### src/rtl/imm_ext_stage_if.sv
// Handshake bundle for the immediate-extension stage: decode-side inputs,
// execute-side outputs, plus flush.
interface imm_ext_stage_if #(
  parameter int XLEN = 32
);
  logic            in_valid;
  logic            in_ready;
  logic [31:0]     instr;
  logic [2:0]      ImmSrc;
  logic [XLEN-1:0] pc_in;
  logic            flush;
  logic            out_valid;
  logic            out_ready;
  logic [XLEN-1:0] ImmOp;
  logic [XLEN-1:0] PCTarget;
  logic            imm_err;

  // Driver side: decode feeding the stage and execute consuming its output.
  modport master (
    output in_valid, instr, ImmSrc, pc_in, flush, out_ready,
    input  in_ready, out_valid, ImmOp, PCTarget, imm_err
  );

  // The stage itself.
  modport slave (
    input  in_valid, instr, ImmSrc, pc_in, flush, out_ready,
    output in_ready, out_valid, ImmOp, PCTarget, imm_err
  );
endinterface

### src/rtl/imm_ext_stage.sv
// RISC-V immediate extension and PC-relative target, buffered in a 2-entry
// skid buffer. in_ready comes from the registered occupancy only, so an
// execute stall never reaches decode through a combinational path.
module imm_ext_stage #(
  parameter int XLEN = 32
) (
  input logic          clk,
  input logic          rst_n,
  imm_ext_stage_if.slave bus
);

  if (XLEN != 32 && XLEN != 64) begin : g_bad_xlen
    $error("imm_ext_stage: XLEN must be 32 or 64");
  end

  localparam int SH_W = (XLEN == 64) ? 6 : 5;

  typedef struct packed {
    logic            err;
    logic [XLEN-1:0] tgt;
    logic [XLEN-1:0] imm;
  } entry_t;

  logic            sgn;
  logic [31:0]     imm32;
  logic [XLEN-1:0] imm_x;
  logic            illegal;
  entry_t          new_entry;
  entry_t          head;
  entry_t          tail;
  logic [1:0]      count;
  logic            accept;
  logic            pop;

  assign sgn = bus.instr[31];

  // Decode the immediate for the selected format. Every signed format is
  // first assembled at 32 bits and then sign-extended to XLEN.
  always_comb begin
    imm32   = '0;
    imm_x   = '0;
    illegal = 1'b0;
    case (bus.ImmSrc)
      3'b000: imm32 = {{20{sgn}}, bus.instr[31:20]};
      3'b001: imm32 = {{20{sgn}}, bus.instr[31:25], bus.instr[11:7]};
      3'b010: imm32 = {{19{sgn}}, bus.instr[31], bus.instr[7],
                       bus.instr[30:25], bus.instr[11:8], 1'b0};
      3'b011: imm32 = {bus.instr[31:12], 12'b0};
      3'b100: imm32 = {{11{sgn}}, bus.instr[31], bus.instr[19:12],
                       bus.instr[20], bus.instr[30:21], 1'b0};
      default: imm32 = '0;
    endcase
    imm_x = XLEN'($signed(imm32));
    if (bus.ImmSrc == 3'b101) begin
      imm_x = XLEN'(bus.instr[20 +: SH_W]);
    end else if (bus.ImmSrc[2:1] == 2'b11) begin
      imm_x   = '0;
      illegal = 1'b1;
    end
  end

  assign new_entry.imm = imm_x;
  assign new_entry.tgt = bus.pc_in + imm_x;
  assign new_entry.err = illegal;

  assign bus.in_ready  = (count != 2'd2);
  assign bus.out_valid = (count != 2'd0);
  assign bus.ImmOp     = head.imm;
  assign bus.PCTarget  = head.tgt;
  assign bus.imm_err   = head.err;

  assign accept = bus.in_valid & bus.in_ready;
  assign pop    = bus.out_valid & bus.out_ready;

  // Occupancy: flush wins over any same-cycle accept or pop.
  always_ff @(posedge clk or negedge rst_n) begin
    if (!rst_n) begin
      count <= 2'd0;
    end else if (bus.flush) begin
      count <= 2'd0;
    end else begin
      case (count)
        2'd0:    if (accept) count <= 2'd1;
        2'd1:    if (accept && !pop) count <= 2'd2;
                 else if (!accept && pop) count <= 2'd0;
        2'd2:    if (pop) count <= 2'd1;
        default: count <= 2'd0;
      endcase
    end
  end

  // Entry storage: head drives the outputs and is left untouched when the
  // buffer empties, so the last result stays visible.
  always_ff @(posedge clk or negedge rst_n) begin
    if (!rst_n) begin
      head <= '0;
      tail <= '0;
    end else if (!bus.flush) begin
      case (count)
        2'd0: if (accept) head <= new_entry;
        2'd1: begin
          if (accept && pop) head <= new_entry;
          else if (accept)   tail <= new_entry;
        end
        2'd2: if (pop) head <= tail;
        default: ;
      endcase
    end
  end

endmodule

### src/flat_wrapper.sv
// flat-port wrapper written by rule: the top's interface ports become plain ports
module imm_ext_stage_flat 
#(
  parameter int XLEN = 32
)
  (clk, rst_n, bus_in_valid, bus_instr, bus_ImmSrc, bus_pc_in, bus_flush, bus_out_ready, bus_in_ready, bus_out_valid, bus_ImmOp, bus_PCTarget, bus_imm_err);
  imm_ext_stage_if #(.XLEN(XLEN)) bus_i ();
  input logic clk;
  input logic rst_n;
  input wire logic [$bits(bus_i.in_valid)-1:0] bus_in_valid;
  input wire logic [$bits(bus_i.instr)-1:0] bus_instr;
  input wire logic [$bits(bus_i.ImmSrc)-1:0] bus_ImmSrc;
  input wire logic [$bits(bus_i.pc_in)-1:0] bus_pc_in;
  input wire logic [$bits(bus_i.flush)-1:0] bus_flush;
  input wire logic [$bits(bus_i.out_ready)-1:0] bus_out_ready;
  output wire logic [$bits(bus_i.in_ready)-1:0] bus_in_ready;
  output wire logic [$bits(bus_i.out_valid)-1:0] bus_out_valid;
  output wire logic [$bits(bus_i.ImmOp)-1:0] bus_ImmOp;
  output wire logic [$bits(bus_i.PCTarget)-1:0] bus_PCTarget;
  output wire logic [$bits(bus_i.imm_err)-1:0] bus_imm_err;
  assign bus_i.in_valid = bus_in_valid;
  assign bus_i.instr = bus_instr;
  assign bus_i.ImmSrc = bus_ImmSrc;
  assign bus_i.pc_in = bus_pc_in;
  assign bus_i.flush = bus_flush;
  assign bus_i.out_ready = bus_out_ready;
  assign bus_in_ready = bus_i.in_ready;
  assign bus_out_valid = bus_i.out_valid;
  assign bus_ImmOp = bus_i.ImmOp;
  assign bus_PCTarget = bus_i.PCTarget;
  assign bus_imm_err = bus_i.imm_err;
  imm_ext_stage #(.XLEN(XLEN)) u_core (.clk(clk), .rst_n(rst_n), .bus(bus_i));
endmodule
### config.mk
export PLATFORM = asap7
export DESIGN_NAME = imm_ext_stage_flat
export DESIGN_NICKNAME = d
export VERILOG_FILES = /design/src/rtl/imm_ext_stage_if.sv /design/src/rtl/imm_ext_stage.sv /design/src/flat_wrapper.sv
export SDC_FILE = /design/constraint.sdc
export NUM_CORES = 1
export LEC_CHECK = 0
export BUFFER_PORTS_ARGS = -buffer_cell BUFx4_ASAP7_75t_R
export CORE_MARGIN = 1
export CORE_UTILIZATION = 63
export CORNER = WC
export DETAILED_ROUTE_END_ITERATION = 8
export PLACE_DENSITY = 0.87
export REMOVE_ABC_BUFFERS = 1
export SYNTH_ARGS = -nofsm -noshare
export SYNTH_HDL_FRONTEND = slang
export SYNTH_SLANG_ARGS = --single-unit
### constraint.sdc
# times in ps, capacitances in fF
create_clock -name clk -period 1030 [get_ports clk]
set_input_delay 0 -clock clk [delete_from_list [all_inputs] [get_ports clk]]
set_output_delay 0 -clock clk [all_outputs]
set_load 0.5 [all_outputs]
[Word-level counts from Yosys, hierarchy flattened]
Cells that the tools add are included.
Cells by class
  add/sub/neg operators: 1
  eq/ne operators: 15
  muxes and demuxes: 15
  bitwise logic cells: 4
  reduce and logical (&&, ||, !) cells: 12
Operators by type and width (count)
  2-to-1 mux 65 bit: 3
  one-hot mux 65 bit (3 select lines): 1
  one-hot mux 32 bit (5 select lines): 1
  2-to-1 mux 32 bit: 2
  adder 32 bit: 1
  2-to-1 mux 2 bit: 5
  == test 3 x 2 -> 1 bit, second input constant: 2
  == test 3 bit, second input constant: 2
  inequality test 2 x 1 -> 1 bit, second input constant: 3
  inequality test 3 x 2 -> 1 bit, second input constant: 2
  one-hot mux 2 bit (3 select lines): 1
  AND reduction 5 bit: 1
  == test 2 bit, second input constant: 2
  inequality test 4 x 2 -> 1 bit, second input constant: 1
  AND reduction 4 bit: 1
  == test 3 x 1 -> 1 bit, second input constant: 1
  logical AND 1 bit: 3
  logical NOT 3 bit: 1
  AND reduction 3 bit: 1
  nonzero test 3 bit: 1
  AND 1 bit: 2
  == test 2 x 1 -> 1 bit, second input constant: 1
  logical NOT 1 bit: 2
  logical NOT 2 bit: 1
  other kinds (4): 6
Word-level totals
  register bits: 132
  input port bits: 72
  word-level logic and storage cells: 54

[Longest topological paths before layout]
Gate-level depths: netlist (run 1).
  depth in word-level cells: 8
  gate-level depth with buffers: 17
  depth with buffers taken out: 14

[Worst setup path before layout (run 1)]
OpenSTA, ideal clock, no wires.
  kind: input-to-reg
  start: in bus_ImmSrc[1]
  end: reg u_core.head, in the netlist u_core.bus.PCTarget[14]
  library setup time: 37.8 ps
  data arrival time: 631.3 ps
  data required time: 992.2 ps
  slack: 360.9 ps
  cell stages on the path: 17
  cells stage by stage: BUFx6f INVx4 BUFx6f OA211x2 OR2x2 BUFx2 FAx1 INVx1 OR2x2 OA31x2 AO31x2 AO22x1 AO21x1 AO21x1 XNOR2x1 OA211x2 AOI21x1
On the way
  longest elaborated chain between the ends: 7
RTL lines
  start: declaration: line flat_wrapper.sv:12  | input wire logic [$bits(bus_i.ImmSrc)-1:0] bus_ImmSrc;
  == test 3 bit, or another cell as far along: line imm_ext_stage.sv:43  | case (bus.ImmSrc)
  one-hot mux 32 bit (5 select lines): line imm_ext_stage.sv:43
  2-to-1 mux 32 bit: line imm_ext_stage.sv:56  | end else if (bus.ImmSrc[2:1] == 2'b11) begin
  2-to-1 mux 32 bit (*): line imm_ext_stage.sv:54  | if (bus.ImmSrc == 3'b101) begin
  named net u_core.imm_x[1]: line imm_ext_stage.sv:26  | logic [XLEN-1:0] imm_x;
  adder 32 bit (*): line imm_ext_stage.sv:63  | assign new_entry.tgt = bus.pc_in + imm_x;
  2-to-1 mux 65 bit (on tied branches): line imm_ext_stage.sv:102, imm_ext_stage.sv:100
  one-hot mux 65 bit (3 select lines) (*): line imm_ext_stage.sv:99  | case (count)
  end signal: assignment: line imm_ext_stage.sv:100  | 2'd0: if (accept) head <= new_entry;
  end signal: assignment: line imm_ext_stage.sv:102  | if (accept && pop) head <= new_entry;
  end signal: assignment: line imm_ext_stage.sv:105  | 2'd2: if (pop) head <= tail;
  end: declaration: line imm_ext_stage.sv:29  | entry_t head;
Mark *: on every way through the listed nets, which the timed path passes. The rest lies on a longest branch. The select of a mux whose other input is x is not followed.
A chain may end at the register's enable or synchronous reset.

[Worst setup path after layout (run 1)]
  start: reg u_core.count[1]
  end: reg u_core.head, in the netlist u_core.bus.PCTarget[28]
On the way
  longest elaborated chain between the ends: 5
RTL lines
  start: declaration: line imm_ext_stage.sv:31  | logic [1:0] count;
  start signal: assignment: line imm_ext_stage.sv:78  | count <= 2'd0;
  start signal: assignment: line imm_ext_stage.sv:80  | count <= 2'd0;
  start signal: assignment: line imm_ext_stage.sv:83  | 2'd0: if (accept) count <= 2'd1;
  inequality test 2 bit or nonzero test 2 bit (tied branches): line imm_ext_stage.sv:66, imm_ext_stage.sv:67
  AND 1 bit (on tied branches): line imm_ext_stage.sv:72, imm_ext_stage.sv:73
  logical AND 1 bit: line imm_ext_stage.sv:102
  inequality test 2 x 1 -> 1 bit (no line)
  AND reduction 5 bit (no line)
Several ways; a longest one is shown, not always the timed one.

==> metrics.json, run 1 <==
{
  "area_delta_synth_final": {"value": 20.5, "unit": "%"},
  "synthDistinctLibCells": {"value": 48},
  "io_buffer_count": {"value": 131},
  "maximum_clock_skew_at_final_layout": {"value": 8.16, "unit": "ps"},
  "cellLeakagePower": {"value": 1680, "unit": "nW"},
  "rsz0062_at_grt": {"value": "no"},
  "fillers": {"value": 1054},
  "routed_via_density": {"value": 7.54},
  "detail_route.first_pass.iterations": {"value": 5},
  "hold_ws": {"value": -1.40, "unit": "ps"},
  "cp.required": {"value": 1120, "unit": "ps"},
  "min_path_type": {"value": "in2async"},
  "gr_usage_total": {"value": 13.1, "unit": "%"},
  "drive_above_1_share": {"value": 40.1, "unit": "%"},
  "grt_pass1_wl": {"value": 4870, "unit": "um"},
  "power_density": {"value": 2760, "unit": "mW/mm2"},
  "crit_type": {"value": "reg2reg"},
  "postSynthAreaPerCell": {"value": 0.138, "unit": "um2"},
  "final_cell_mix": {"value": "DFFASRHQNx1_ASAP7_75t_R (132), TIEHIx1_ASAP7_75t_R (132), BUFx4_ASAP7_75t_R (131)"},
  "initial_drt_markers": {"value": 338},
  "vdd.ir_drop.worst": {"value": 1.04, "unit": "mV"},
  "detailroute.via_count": {"value": 10800},
  "die_area": {"value": 285, "unit": "um2"},
  "die_height": {"value": 16.9, "unit": "um"},
  "initial_core_util": {"value": 64.4, "unit": "%"},
  "synth_cells": {"value": 1014},
  "clock_tree.root_cell": {"value": "BUFx4_ASAP7_75t_R"},
  "routabilityCongestion": {"value": 0.579},
  "max_slew_vio_count": {"value": 0},
  "cts_max_path_buffers": {"value": 2},
  "final_period_minus_worst_setup_slack": {"value": 691, "unit": "ps"},
  "crit_arrival": {"value": 781, "unit": "ps"},
  "netlist_area": {"value": 139, "unit": "um2"},
  "cp_max_fo": {"value": 48},
  "routed_wl": {"value": 3050, "unit": "um"},
  "grt_pass1_vias": {"value": 9818},
  "grt-ovfl-total": {"value": 0},
  "total_clock_sinks": {"value": 132},
  "violations_in_the_final_reports": {"value": "hold timing"},
  "report.final.hold_viol_count": {"value": 2},
  "drt_drc_violations_left": {"value": 0},
  "p_int": {"value": 0.317, "unit": "mW"},
  "ys.flop_type": {"value": "DFFASRHQNx1_ASAP7_75t_R"},
  "yosysWarningCount": {"value": 1},
  "p_seq_share": {"value": 37.6, "unit": "%"},
  "synth_sequential_area_ratio": {"value": 35.9, "unit": "%"},
  "layout_worst_path_cycle_share": {"value": 67.1, "unit": "%"},
  "detail-route-antenna-nets": {"value": 0},
  "htree_levels": {"value": 4},
  "antennaDiodeCount": {"value": 0},
  "outcome": {"value": "finished, violations left"},
  "cts_made_buffers": {"value": 17},
  "core_area": {"value": 217, "unit": "um2"},
  "timing.max_cap.violations": {"value": 0},
  "synth.ff_latch_count": {"value": 132},
  "ios": {"value": 139},
  "comb_power_share": {"value": 36.8, "unit": "%"},
  "clock.fmax": {"value": 1450, "unit": "MHz"},
  "tritoncts": {"value": "built"},
  "max_slew_margin": {"value": 20.1, "unit": "%"},
  "grt_max_degree": {"value": 68},
  "setup.worst_path.end_class": {"value": "flop"},
  "setup_crit_start_kind": {"value": "flop"},
  "die-width": {"value": 16.9, "unit": "um"},
  "tightestPinTransition": {"value": 256, "unit": "ps"},
  "rows": {"value": 54},
  "clkSlewWorstSetupHoldPaths": {"value": 23, "unit": "ps"},
  "wl_per_cell": {"value": 2.12, "unit": "um"},
  "clk-insertion-delay-late": {"value": 125, "unit": "ps"},
  "fin_setup_tns": {"value": 0, "unit": "ps"},
  "power.share.clock": {"value": 25.5, "unit": "%"},
  "final_net_count": {"value": 1391},
  "post-dp-hpwl": {"value": 2220, "unit": "um"},
  "setup_violations": {"value": 0},
  "power_switching": {"value": 0.145, "unit": "mW"},
  "switching_share": {"value": 31.3, "unit": "%"},
  "async_reset_ff_share": {"value": 100, "unit": "%"},
  "final_core_utilization": {"value": 77.6, "unit": "%"}
}
==> path summary, 6_finish.rpt <==
kind,from,to,slack (ps),cells past startpoint
max in group asynchronous,rst_n,u_core.bus.ImmOp[27],949,6
max,u_core.count[1],u_core.bus.PCTarget[28],339,7
min in group clk,bus_instr[25],u_core.tail[25],5,4
max reg2reg,u_core.count[1],u_core.bus.PCTarget[28],339,7
min,rst_n,u_core.bus.PCTarget[5],-1,5
min reg2reg,u_core.bus.ImmOp[10],u_core.bus.ImmOp[10],84,1
==> Yosys cell counts (3+ instances only) <==
cell type | n | area share [%]
AND2x2_ASAP7_75t_R | 41 | 2.6
NOR2x1_ASAP7_75t_R | 33 | 2.1
DFFASRHQNx1_ASAP7_75t_R | 132 | 36
OR2x2_ASAP7_75t_R | 16 | 1.0
OAI21x1_ASAP7_75t_R | 12 | 1.0
BUFx6f_ASAP7_75t_R | 6 | 0.63
OR3x1_ASAP7_75t_R | 32 | 2.0
NAND3x1_ASAP7_75t_R | 6 | 0.69
MAJx2_ASAP7_75t_R | 33 | 3.1
AO22x1_ASAP7_75t_R | 3 | 0.28
AO21x2_ASAP7_75t_R | 9 | 0.66
BUFx2_ASAP7_75t_R | 46 | 2.4
AO221x1_ASAP7_75t_R | 9 | 0.94
XOR2x2_ASAP7_75t_R | 27 | 3.1
XNOR2x1_ASAP7_75t_R | 6 | 0.75
XOR2x1_ASAP7_75t_R | 6 | 0.75
OA31x2_ASAP7_75t_R | 11 | 1.7
AND4x1_ASAP7_75t_R | 39 | 2.9
XNOR2x2_ASAP7_75t_R | 15 | 1.7
OR3x2_ASAP7_75t_R | 4 | 0.29
BUFx3_ASAP7_75t_R | 6 | 0.38
OA21x2_ASAP7_75t_R | 51 | 3.7
AND3x1_ASAP7_75t_R | 40 | 2.5
NOR2x2_ASAP7_75t_R | 4 | 0.42
AOI211x1_ASAP7_75t_R | 3 | 0.38
AO21x1_ASAP7_75t_R | 90 | 5.6
OR4x1_ASAP7_75t_R | 10 | 0.73
INVx1_ASAP7_75t_R | 106 | 3.3
OA211x2_ASAP7_75t_R | 51 | 4.3
AOI221x1_ASAP7_75t_R | 5 | 0.73
AO32x1_ASAP7_75t_R | 10 | 0.84
AOI21x1_ASAP7_75t_R | 34 | 2.8
NAND2x1_ASAP7_75t_R | 80 | 5.0
AO31x2_ASAP7_75t_R | 14 | 2.3
AND5x1_ASAP7_75t_R | 5 | 0.42
AO211x2_ASAP7_75t_R | 3 | 0.50
==> cells by family (layout without fill, tap and decap cells) <==
logic type                 count (synthesis)  count (layout)  synth area share [%]
AOI/OAI and AO/OA                        308             308                  26.2
adders and majority gates                 34              34                  3.25
and+or+nand+nor                          315             315                  21.0
other                                      1             132                0.0314
DFF                                      132             132                  35.9
buffers and inverters                    170             355                  7.27
xor gates and xnor gates                  54              54                  6.33
==> metrics by stage <==
stage | hold WS [ps] | power (mW) | std cells | worst slack (ps) | cell area (um2)
2_1_floorplan | -28.2 | 0.293 | 1084 | 178 | 140
3_3_place_gp | 42.4 | 0.338 | 1331 | 319 | 157
3_5_place_dp | 42.0 | 0.341 | 1331 | 313 | 157
4_1_cts | 0.254 | 0.464 | 1433 | 344 | 168
5_1_grt | 0.0180 | 0.479 | 1438 | 321 | 168
6_report | -1.40 | 0.464 | 1438 | 339 | 168
==> sequential cells by signal (all words and copies together), names as in the netlist <==
signal	cells
u_core.bus.ImmOp	32
u_core.bus.PCTarget	32
u_core.bus.imm_err	1
u_core.count	2
u_core.tail	65
==> power groups by stage <==
stage / sequential, mW / clock [mW] / combinational, mW
2_1_floorplan: 0.174 / 0 / 0.119
3_5_place_dp: 0.177 / 0 / 0.165
4_1_cts: 0.175 / 0.119 / 0.170
6_report: 0.175 / 0.119 / 0.171
3_3_place_gp: 0.176 / 0 / 0.162
5_1_grt: 0.176 / 0.124 / 0.179
==> final cells by class <==
type / count / area (um2) / area share (%)
tie cells: 132 / 5.77 / 3.44
multi-input cells: 711 / 79.3 / 47.2
inverters: 109 / 4.91 / 2.92
well taps: 108 / 3.15 / 1.87
repair buffers: 215 / 19.8 / 11.8
clock inverters: 9 / 1.04 / 0.616
flip-flops and latches: 132 / 50.0 / 29.8
clock buffers: 22 / 4.13 / 2.46
==> timing repair <==
item | in CTS | in global routing
setup buffers | 0 | 0
hold endpoints to repair | 136 | 5
hold buffers | 71 | 5
==> metal layers <==
layer	global-route usage, %	up-vias	wire (um)
M4	3.79	92	411
M5	2.67	0	73
M7	0	-	0
M3	26.3	842	1550
M1	-	4016	-
M2	31.4	5899	1020
M6	0	0	0
==> worst max-delay path, stage by stage, from the launching register on <==
cell and delay, ps:
DFFASRHQNx1_ASAP7_75t_R 141, INVx1_ASAP7_75t_R 29, AND2x2_ASAP7_75t_R 109, INVx3_ASAP7_75t_R 135
AND2x2_ASAP7_75t_R 114, NAND3x1_ASAP7_75t_R 42, BUFx2_ASAP7_75t_R 34, AND3x1_ASAP7_75t_R 35
No activity file was read; power rests on OpenSTA's default activity.
==> run 2: changes to the inputs <==
--- a/config.mk
+++ b/config.mk
@@ -7,10 +7,10 @@
 export LEC_CHECK = 0
 export BUFFER_PORTS_ARGS = -buffer_cell BUFx4_ASAP7_75t_R
 export CORE_MARGIN = 1
-export CORE_UTILIZATION = 63
+export CORE_UTILIZATION = 59
 export CORNER = WC
 export DETAILED_ROUTE_END_ITERATION = 8
-export PLACE_DENSITY = 0.87
+export PLACE_DENSITY = 0.82
 export REMOVE_ABC_BUFFERS = 1
 export SYNTH_ARGS = -nofsm -noshare
 export SYNTH_HDL_FRONTEND = slang
==> constraint.sdc (replaced) <==
# times in ps, capacitances in fF
create_clock -name clk -period 670 [get_ports clk]
set_input_delay 0 -clock clk [delete_from_list [all_inputs] [get_ports clk]]
set_output_delay 0 -clock clk [all_outputs]
set_load 0.5 [all_outputs]
==> run 2 against run 1 <==
The flow now finishes without violations; die area increased by 6.0%; total power increased by 55%; first-iteration DRC count decreased by 9.8%; routed wire length increased by 2.8%; design area increased by 0.68%; register-to-register slack got worse by 210 ps; via count increased by 1.2%.
==> metrics.json, run 2 (synthesis gave the netlist of run 1 again) <==
{
  "switching_share": {"value": 31.1, "unit": "%", "change": "was 31.3%"},
  "crit_start": {"value": "bus_ImmSrc[2]", "change": "was u_core.count[1]"},
  "die-width": {"value": 17.4, "unit": "um", "change": "was 16.9 um"},
  "tightestPinTransition": {"value": 285, "unit": "ps", "change": "was 256 ps"},
  "detail_route.first_pass.iterations": {"value": 4, "change": "was 5"},
  "crit-reg2reg-capture": {"value": "u_core.bus.ImmOp[0]", "change": "was u_core.bus.PCTarget[28]"},
  "largest_register_ff_count": {"value": 65, "change": "unchanged"},
  "rsz0062_at_grt": {"value": "no", "change": "unchanged"},
  "vdd.ir_drop.worst": {"value": 1.87, "unit": "mV", "change": "was 1.04 mV"},
  "fin_setup_tns": {"value": 0, "unit": "ps", "change": "unchanged"},
  "final_net_count": {"value": 1402, "change": "was 1391"},
  "post-dp-hpwl": {"value": 2290, "unit": "um", "change": "was 2220 um"},
  "cp_max_fo": {"value": 8, "change": "was 48"},
  "timing.max_cap.violations": {"value": 0, "change": "unchanged"},
  "route.layer.m2.wl": {"value": 1080, "unit": "um", "change": "was 1020 um"},
  "setup_crit_start_kind": {"value": "input pin", "change": "was flop"},
  "outcome": {"value": "finished, final reports clean", "change": "was finished, violations left"},
  "worstReg2RegStart": {"value": "u_core.count[1]", "change": "unchanged"},
  "io_buffer_count": {"value": 131, "change": "unchanged"},
  "m4WireLength": {"value": 408, "unit": "um", "change": "was 411 um"},
  "wl_per_cell": {"value": 2.16, "unit": "um", "change": "was 2.12 um"},
  "layout_worst_path_cycle_share": {"value": 87.0, "unit": "%"},
  "m3_layer_wire_length_in_the_routed_design": {"value": 1570, "unit": "um", "change": "was 1550 um"},
  "clock.fmax": {"value": 1720, "unit": "MHz"},
  "cts_made_buffers": {"value": 17, "change": "unchanged"},
  "registers.top_by_ff_count": {"value": "u_core.tail", "change": "unchanged"},
  "p_int": {"value": 0.494, "unit": "mW", "change": "was 0.317 mW"},
  "crit_type": {"value": "in2reg", "change": "was reg2reg"},
  "ff2ff_setup_slack": {"value": 133, "unit": "ps", "change": "was 339 ps"},
  "crit_arrival": {"value": 662, "unit": "ps", "change": "was 781 ps"},
  "die_height": {"value": 17.4, "unit": "um", "change": "was 16.9 um"},
  "hold_end": {"value": "u_core.tail[57]"},
  "holdCritStartpoint": {"value": "bus_pc_in[25]"},
  "cp.required": {"value": 750, "unit": "ps", "change": "was 1120 ps"},
  "gr_usage_total": {"value": 12.7, "unit": "%", "change": "was 13.1%"},
  "grt_pass1_vias": {"value": 10100, "change": "was 9818"},
  "rows": {"value": 56, "change": "was 54"},
  "final_cell_mix": {"value": "DFFASRHQNx1_ASAP7_75t_R (132), TIEHIx1_ASAP7_75t_R (132), BUFx4_ASAP7_75t_R (131)", "change": "unchanged"},
  "cellLeakagePower": {"value": 1700, "unit": "nW", "change": "was 1680 nW"},
  "die_area": {"value": 302, "unit": "um2", "change": "was 285 um2"},
  "initial_core_util": {"value": 60.1, "unit": "%", "change": "was 64.4%"},
  "tritoncts": {"value": "built", "change": "unchanged"},
  "cts_max_path_buffers": {"value": 2, "change": "unchanged"},
  "core_area": {"value": 232, "unit": "um2", "change": "was 217 um2"},
  "area_delta_synth_final": {"value": 21.3, "unit": "%", "change": "was 20.5%"},
  "grt-ovfl-total": {"value": 0, "change": "unchanged"},
  "drive_above_1_share": {"value": 40.6, "unit": "%", "change": "was 40.1%"},
  "power_switching": {"value": 0.224, "unit": "mW", "change": "was 0.145 mW"},
  "hold_depth": {"value": 5},
  "power_density": {"value": 4260, "unit": "mW/mm2", "change": "was 2760 mW/mm2"},
  "drt_drc_violations_left": {"value": 0, "change": "unchanged"},
  "power.share.clock": {"value": 26.2, "unit": "%", "change": "was 25.5%"},
  "grt_pass1_wl": {"value": 5020, "unit": "um", "change": "was 4870 um"},
  "final_core_utilization": {"value": 73.0, "unit": "%", "change": "was 77.6%"},
  "final-instance-count-excl-fill": {"value": 1453, "change": "was 1438"},
  "p_seq_share": {"value": 37.3, "unit": "%", "change": "was 37.6%"},
  "clkSlewWorstSetupHoldPaths": {"value": 22, "unit": "ps", "change": "was 23 ps"},
  "routed_via_density": {"value": 7.56, "change": "was 7.54"},
  "initial_drt_markers": {"value": 305, "change": "was 338"},
  "setup_violations": {"value": 0, "change": "unchanged"},
  "detailroute.via_count": {"value": 11000, "change": "was 10800"},
  "dpl.cell_count": {"value": 1354, "change": "was 1331"},
  "reg2reg_depth": {"value": 6, "change": "was 7"},
  "final_period_minus_worst_setup_slack": {"value": 583, "unit": "ps"},
  "comb_power_share": {"value": 36.6, "unit": "%", "change": "was 36.8%"},
  "worst_slack": {"value": 87.4, "unit": "ps", "change": "was 339 ps"},
  "detail-route-antenna-nets": {"value": 0, "change": "unchanged"},
  "maximum_clock_skew_at_final_layout": {"value": 8.48, "unit": "ps", "change": "was 8.16 ps"},
  "total_clock_sinks": {"value": 132, "change": "unchanged"},
  "clk-insertion-delay-late": {"value": 125, "unit": "ps", "change": "about the same"},
  "grt_max_degree": {"value": 79, "change": "was 68"},
  "ios": {"value": 139, "change": "unchanged"},
  "max_slew_margin": {"value": 11.1, "unit": "%", "change": "was 20.1%"},
  "max_slew_vio_count": {"value": 0, "change": "unchanged"},
  "fillers": {"value": 1170, "change": "was 1054"},
  "pre_cts_slack": {"value": 2.53, "unit": "ps", "change": "was 313 ps"},
  "clock_tree.root_cell": {"value": "BUFx4_ASAP7_75t_R", "change": "unchanged"},
  "min_path_type": {"value": "in2reg", "change": "was in2async"},
  "routabilityCongestion": {"value": 0.570, "change": "was 0.579"},
  "setup.worst_path.end_class": {"value": "flop", "change": "unchanged"},
  "htree_levels": {"value": 4, "change": "unchanged"},
  "routed_wl": {"value": 3140, "unit": "um", "change": "was 3050 um"},
  "antennaDiodeCount": {"value": 0, "change": "unchanged"},
  "report.final.hold_viol_count": {"value": 0, "change": "was 2"}
}
[run 2: cell types whose count changed in the layout (fill, tap and decap cells not counted)]
cell and delta:
CKINVDCx5p33_ASAP7_75t_R -1, BUFx5_ASAP7_75t_R +2, INVx4_ASAP7_75t_R +1, BUFx3_ASAP7_75t_R +1, BUFx8_ASAP7_75t_R +2, BUFx6f_ASAP7_75t_R +2, INVx6_ASAP7_75t_R +1, BUFx2_ASAP7_75t_R +4
INVx5_ASAP7_75t_R -1
[run 2: worst max-delay path by stage]
stage          depth (start not counted)                 endpoint  slack [ps]
3_5_place_dp                          15  u_core.bus.PCTarget[14]           3
2_1_floorplan                          6  u_core.bus.PCTarget[30]        -182
3_3_place_gp                          15  u_core.bus.PCTarget[14]          12
4_1_cts                               16  u_core.bus.PCTarget[14]          91
5_1_grt                               16  u_core.bus.PCTarget[14]          80
6_report                              16  u_core.bus.PCTarget[14]          87
[run 2: timing repair]
action / CTS / global route
endpoints found under the setup margin: 0 / 0
setup buffers: 0 / 0
hold buffers: 64 / 4
hold endpoints to repair: 110 / 5
[run 2: cell type report]
| class | count | area (um2) | share of cell area [%] |
|---|---|---|---|
| inverters | 109 | 4.91 | 2.90 |
| clock inverters | 9 | 0.816 | 0.483 |
| flip-flops and latches | 132 | 50.0 | 29.6 |
| tie cells | 132 | 5.77 | 3.41 |
| well taps | 112 | 3.27 | 1.93 |
| multi-input cells | 711 | 79.3 | 46.8 |
| clock buffers | 22 | 4.33 | 2.56 |
| repair buffers | 226 | 20.8 | 12.3 |
[run 2: critical path, cell delays in order]
cell and delay (ps):
BUFx2_ASAP7_75t_R 24, BUFx4_ASAP7_75t_R 50, AND2x2_ASAP7_75t_R 38, OA21x2_ASAP7_75t_R 37, OA211x2_ASAP7_75t_R 54, FAx1_ASAP7_75t_R 41
INVx1_ASAP7_75t_R 29, OR2x2_ASAP7_75t_R 41, OA31x2_ASAP7_75t_R 43, AO31x2_ASAP7_75t_R 35, AO22x1_ASAP7_75t_R 51, AO21x1_ASAP7_75t_R 49
AO21x1_ASAP7_75t_R 45, XNOR2x1_ASAP7_75t_R 41, OA211x2_ASAP7_75t_R 58, AOI21x1_ASAP7_75t_R 20
[run 2: metrics by stage]
step / area (um2) / hold slack (ps) / total power [mW]
final: 169 / 1.66 / 0.720
after CTS: 169 / 0.0830 / 0.720
after global placement: 159 / 33.4 / 0.522
after global routing: 169 / 0.362 / 0.743
after floorplan: 140 / -28.2 / 0.450
after detailed placement: 159 / 32.9 / 0.527
[run 2: routing by layer]
| layer | GRT usage [%] | up-vias | part of all wire, % |
|---|---|---|---|
| M1 | - | 4040 | - |
| M2 | 29.9 | 5988 | 35 |
| M3 | 25.8 | 858 | 50 |
| M4 | 3.59 | 93 | 13 |
| M5 | 2.60 | 0 | 2.6 |
| M6 | 0 | 0 | 0 |
| M7 | 0 | - | 0 |
[run 2: power by group through the flow]
stage | Sequential [mW] | Clock (mW) | Combinational (mW)
final | 0.268 | 0.188 | 0.263
after global routing | 0.271 | 0.196 | 0.276
after CTS | 0.268 | 0.189 | 0.262
after detailed placement | 0.271 | 0 | 0.256
after global placement | 0.270 | 0 | 0.252
after floorplan | 0.267 | 0 | 0.183
==> run 3: changes to the inputs <==
--- a/config.mk
+++ b/config.mk
@@ -10,6 +10,7 @@
 export CORE_UTILIZATION = 59
 export CORNER = WC
 export DETAILED_ROUTE_END_ITERATION = 8
+export HOLD_SLACK_MARGIN = 6.0
 export PLACE_DENSITY = 0.82
 export REMOVE_ABC_BUFFERS = 1
 export SYNTH_ARGS = -nofsm -noshare
==> run 3 against run 2 <==
Routed wire length up 0.89%; via count up 1.0%; highest routed layer unchanged; largest power group unchanged; maximum frequency down 3.1%; global-route usage up 0.19 points; clock-buffer cell count unchanged; sequential power about the same.
==> metrics.json, run 3 (synthesis gave the netlist of run 1 again) <==
{
  "m3_layer_wire_length_in_the_routed_design": {"value": 1600, "unit": "um", "change": "was 1570 um"},
  "wl_per_cell": {"value": 2.15, "unit": "um", "change": "was 2.16 um"},
  "cell_by_cell_listing_of_the_critical_path": {"value": "BUFx2 -> BUFx4 -> BUFx2 -> INVx4 -> AND3x1 -> OA211x2 -> FAx1 -> INVx1 -> OR2x2 -> OA31x2 -> AO31x2 -> AO21x1 -> AO31x2 -> OA31x2 -> AO211x2 -> NAND3x1 -> BUFx2 -> AND3x1", "change": "was BUFx2 -> BUFx4 -> AND2x2 -> OA21x2 -> OA211x2 -> FAx1 -> INVx1 -> OR2x2 -> OA31x2 -> AO31x2 -> AO22x1 -> AO21x1 -> AO21x1 -> XNOR2x1 -> OA211x2 -> AOI21x1"},
  "placed_cell_area": {"value": 159, "unit": "um2", "change": "unchanged"},
  "min_path_type": {"value": "in2async", "change": "was in2reg"},
  "detailroute.via_count": {"value": 11100, "change": "was 11000"},
  "m4WireLength": {"value": 417, "unit": "um", "change": "was 408 um"},
  "setup.worst_path.end_class": {"value": "flop", "change": "unchanged"},
  "rsz0062_at_grt": {"value": "no", "change": "unchanged"},
  "area_delta_synth_final": {"value": 22.3, "unit": "%", "change": "was 21.3%"},
  "setup_violations": {"value": 0, "change": "unchanged"},
  "core_area": {"value": 232, "unit": "um2", "change": "unchanged"},
  "reg2reg_depth": {"value": 9, "change": "was 6"},
  "timing.max_cap.violations": {"value": 0, "change": "unchanged"},
  "crit_path_top_delay_cell": {"value": "OA211x2_ASAP7_75t_R", "change": "unchanged"},
  "postCtsSetupRepairBufs": {"value": 0, "change": "unchanged"},
  "io_buffer_count": {"value": 131, "change": "unchanged"},
  "final_period_minus_worst_setup_slack": {"value": 601, "unit": "ps", "change": "was 583 ps"},
  "largest_register_ff_count": {"value": 65, "change": "unchanged"},
  "worstReg2RegStart": {"value": "u_core.count[1]", "change": "unchanged"},
  "cts_made_buffers": {"value": 17, "change": "unchanged"},
  "total_clock_sinks": {"value": 132, "change": "unchanged"},
  "die-width": {"value": 17.4, "unit": "um", "change": "unchanged"},
  "layout_worst_path_cycle_share": {"value": 89.8, "unit": "%", "change": "was 87.0%"},
  "clk-insertion-delay-late": {"value": 124, "unit": "ps", "change": "was 125 ps"},
  "initial_drt_markers": {"value": 284, "change": "was 305"},
  "cp_max_fo": {"value": 8, "change": "unchanged"},
  "crit_type": {"value": "in2reg", "change": "unchanged"},
  "final_area": {"value": 171, "unit": "um2", "change": "was 169 um2"},
  "grt_pass1_vias": {"value": 10100, "change": "about the same"},
  "fillers": {"value": 1167, "change": "was 1170"},
  "tritoncts": {"value": "built", "change": "unchanged"},
  "max_slew_margin": {"value": 19.7, "unit": "%", "change": "was 11.1%"},
  "ff2ff_setup_slack": {"value": 139, "unit": "ps", "change": "was 133 ps"},
  "outcome": {"value": "finished, final reports clean", "change": "unchanged"},
  "registers.top_by_ff_count": {"value": "u_core.tail", "change": "unchanged"},
  "power.share.clock": {"value": 26.1, "unit": "%", "change": "was 26.2%"},
  "final_net_count": {"value": 1421, "change": "was 1402"},
  "initial_core_util": {"value": 60.1, "unit": "%", "change": "unchanged"},
  "grt_max_degree": {"value": 79, "change": "unchanged"},
  "detail-route-antenna-nets": {"value": 0, "change": "unchanged"},
  "gr_usage_total": {"value": 12.8, "unit": "%", "change": "was 12.7%"},
  "post-dp-hpwl": {"value": 2290, "unit": "um", "change": "unchanged"},
  "ios": {"value": 139, "change": "unchanged"},
  "final_cell_mix": {"value": "DFFASRHQNx1_ASAP7_75t_R (132), TIEHIx1_ASAP7_75t_R (132), BUFx4_ASAP7_75t_R (131)", "change": "unchanged"},
  "clock.fmax": {"value": 1660, "unit": "MHz", "change": "was 1720 MHz"},
  "pre_cts_slack": {"value": 2.53, "unit": "ps", "change": "unchanged"},
  "cpMostUsedCell": {"value": "BUFx2_ASAP7_75t_R"},
  "routed_via_density": {"value": 7.54, "change": "was 7.56"},
  "power_switching": {"value": 0.225, "unit": "mW", "change": "was 0.224 mW"},
  "cellLeakagePower": {"value": 1720, "unit": "nW", "change": "was 1700 nW"},
  "crit_arrival": {"value": 685, "unit": "ps", "change": "was 662 ps"},
  "maximum_clock_skew_at_final_layout": {"value": 8.64, "unit": "ps", "change": "was 8.48 ps"},
  "htree_levels": {"value": 4, "change": "unchanged"},
  "clock_tree.root_cell": {"value": "BUFx4_ASAP7_75t_R", "change": "unchanged"},
  "clkSlewWorstSetupHoldPaths": {"value": 23, "unit": "ps", "change": "was 22 ps"},
  "report.final.hold_viol_count": {"value": 0, "change": "unchanged"},
  "antennaDiodeCount": {"value": 0, "change": "unchanged"},
  "grt_pass1_wl": {"value": 5090, "unit": "um", "change": "was 5020 um"},
  "p_int": {"value": 0.495, "unit": "mW", "change": "was 0.494 mW"},
  "fin_setup_tns": {"value": 0, "unit": "ps", "change": "unchanged"},
  "comb_power_share": {"value": 36.7, "unit": "%", "change": "was 36.6%"},
  "grt-ovfl-total": {"value": 0, "change": "unchanged"},
  "max_slew_vio_count": {"value": 0, "change": "unchanged"},
  "cts_max_path_buffers": {"value": 2, "change": "unchanged"},
  "cp.required": {"value": 753, "unit": "ps", "change": "was 750 ps"},
  "power_density": {"value": 4230, "unit": "mW/mm2", "change": "was 4260 mW/mm2"},
  "worst_slack": {"value": 68.5, "unit": "ps", "change": "was 87.4 ps"},
  "slowest_stage_delay_on_critical_path": {"value": 55, "unit": "ps", "change": "was 58 ps"},
  "drive_above_1_share": {"value": 41.4, "unit": "%", "change": "was 40.6%"},
  "drt_drc_violations_left": {"value": 0, "change": "unchanged"},
  "die_area": {"value": 302, "unit": "um2", "change": "unchanged"},
  "tightestPinTransition": {"value": 257, "unit": "ps", "change": "was 285 ps"},
  "routed_wl": {"value": 3170, "unit": "um", "change": "was 3140 um"},
  "route.layer.m2.wl": {"value": 1080, "unit": "um", "change": "about the same"},
  "cts_hold_buf": {"value": 86, "change": "was 64"},
  "rows": {"value": 56, "change": "unchanged"},
  "p_seq_share": {"value": 37.2, "unit": "%", "change": "was 37.3%"},
  "vdd.ir_drop.worst": {"value": 1.89, "unit": "mV", "change": "was 1.87 mV"},
  "switching_share": {"value": 31.2, "unit": "%", "change": "was 31.1%"},
  "die_height": {"value": 17.4, "unit": "um", "change": "unchanged"},
  "detail_route.first_pass.iterations": {"value": 4, "change": "unchanged"},
  "routabilityCongestion": {"value": 0.570, "change": "unchanged"},
  "crit-reg2reg-capture": {"value": "u_core.count[1]", "change": "was u_core.bus.ImmOp[0]"},
  "setup_crit_start_kind": {"value": "input pin", "change": "unchanged"}
}
==> run 3: power by group through the flow <==
stage / registers, mW / logic, mW / clock network [mW]
floorplan: 0.267 / 0.183 / 0
global placement: 0.270 / 0.252 / 0
detailed placement: 0.271 / 0.256 / 0
CTS: 0.268 / 0.264 / 0.189
global route: 0.271 / 0.278 / 0.196
finish: 0.268 / 0.265 / 0.189
==> run 3: metal layers <==
metal	GRT usage (%)	share of wire, %	vias to the layer above
M3	26.4	50	862
M6	0	0	0
M5	2.47	2.3	0
M1	-	-	4079
M4	3.48	13	82
M2	30.4	34	6071
M7	0	0	-
==> run 3: stage by stage <==
stage          hold WS, ps  cells  util, %  total power, mW
2_1_floorplan        -28.2   1084        -            0.450
3_3_place_gp          33.4   1354     68.6            0.522
3_5_place_dp          32.9   1354     68.6            0.527
6_report              8.81   1472     73.6            0.722
4_1_cts               6.77   1471     73.5            0.722
5_1_grt               6.82   1472     73.6            0.745
==> run 3: layout make-up <==
class | instances | area [um2] | area share [%]
multi-input combinational | 711 | 79.3 | 46.5
sequential | 132 | 50.0 | 29.3
timing repair buffer | 245 | 22.2 | 13.0
tie | 132 | 5.77 | 3.38
inverter | 109 | 4.91 | 2.88
clock buffer | 22 | 4.33 | 2.54
tap | 112 | 3.27 | 1.91
clock inverter | 9 | 0.816 | 0.479
==> run 3: critical path: cells and delay by family <==
kind | cells | cell delay (ps)
AOI/OAI and AO/OA | 7 | 315
adders and majority gates | 1 | 41
buffers and inverters | 6 | 186
and+or+nand+nor | 4 | 137
==> run 3: how the worst max path moves through the flow <==
stage | from | to | depth (start not counted) | slack [ps]
floorplan | u_core.count[1] | u_core.bus.PCTarget[30] | 6 | -182
global placement | bus_ImmSrc[0] | u_core.bus.PCTarget[14] | 15 | 12
detailed placement | bus_ImmSrc[0] | u_core.bus.PCTarget[14] | 15 | 3
CTS | bus_ImmSrc[2] | u_core.bus.PCTarget[28] | 18 | 79
global route | bus_ImmSrc[2] | u_core.bus.PCTarget[28] | 18 | 63
finish | bus_ImmSrc[2] | u_core.bus.PCTarget[28] | 18 | 69
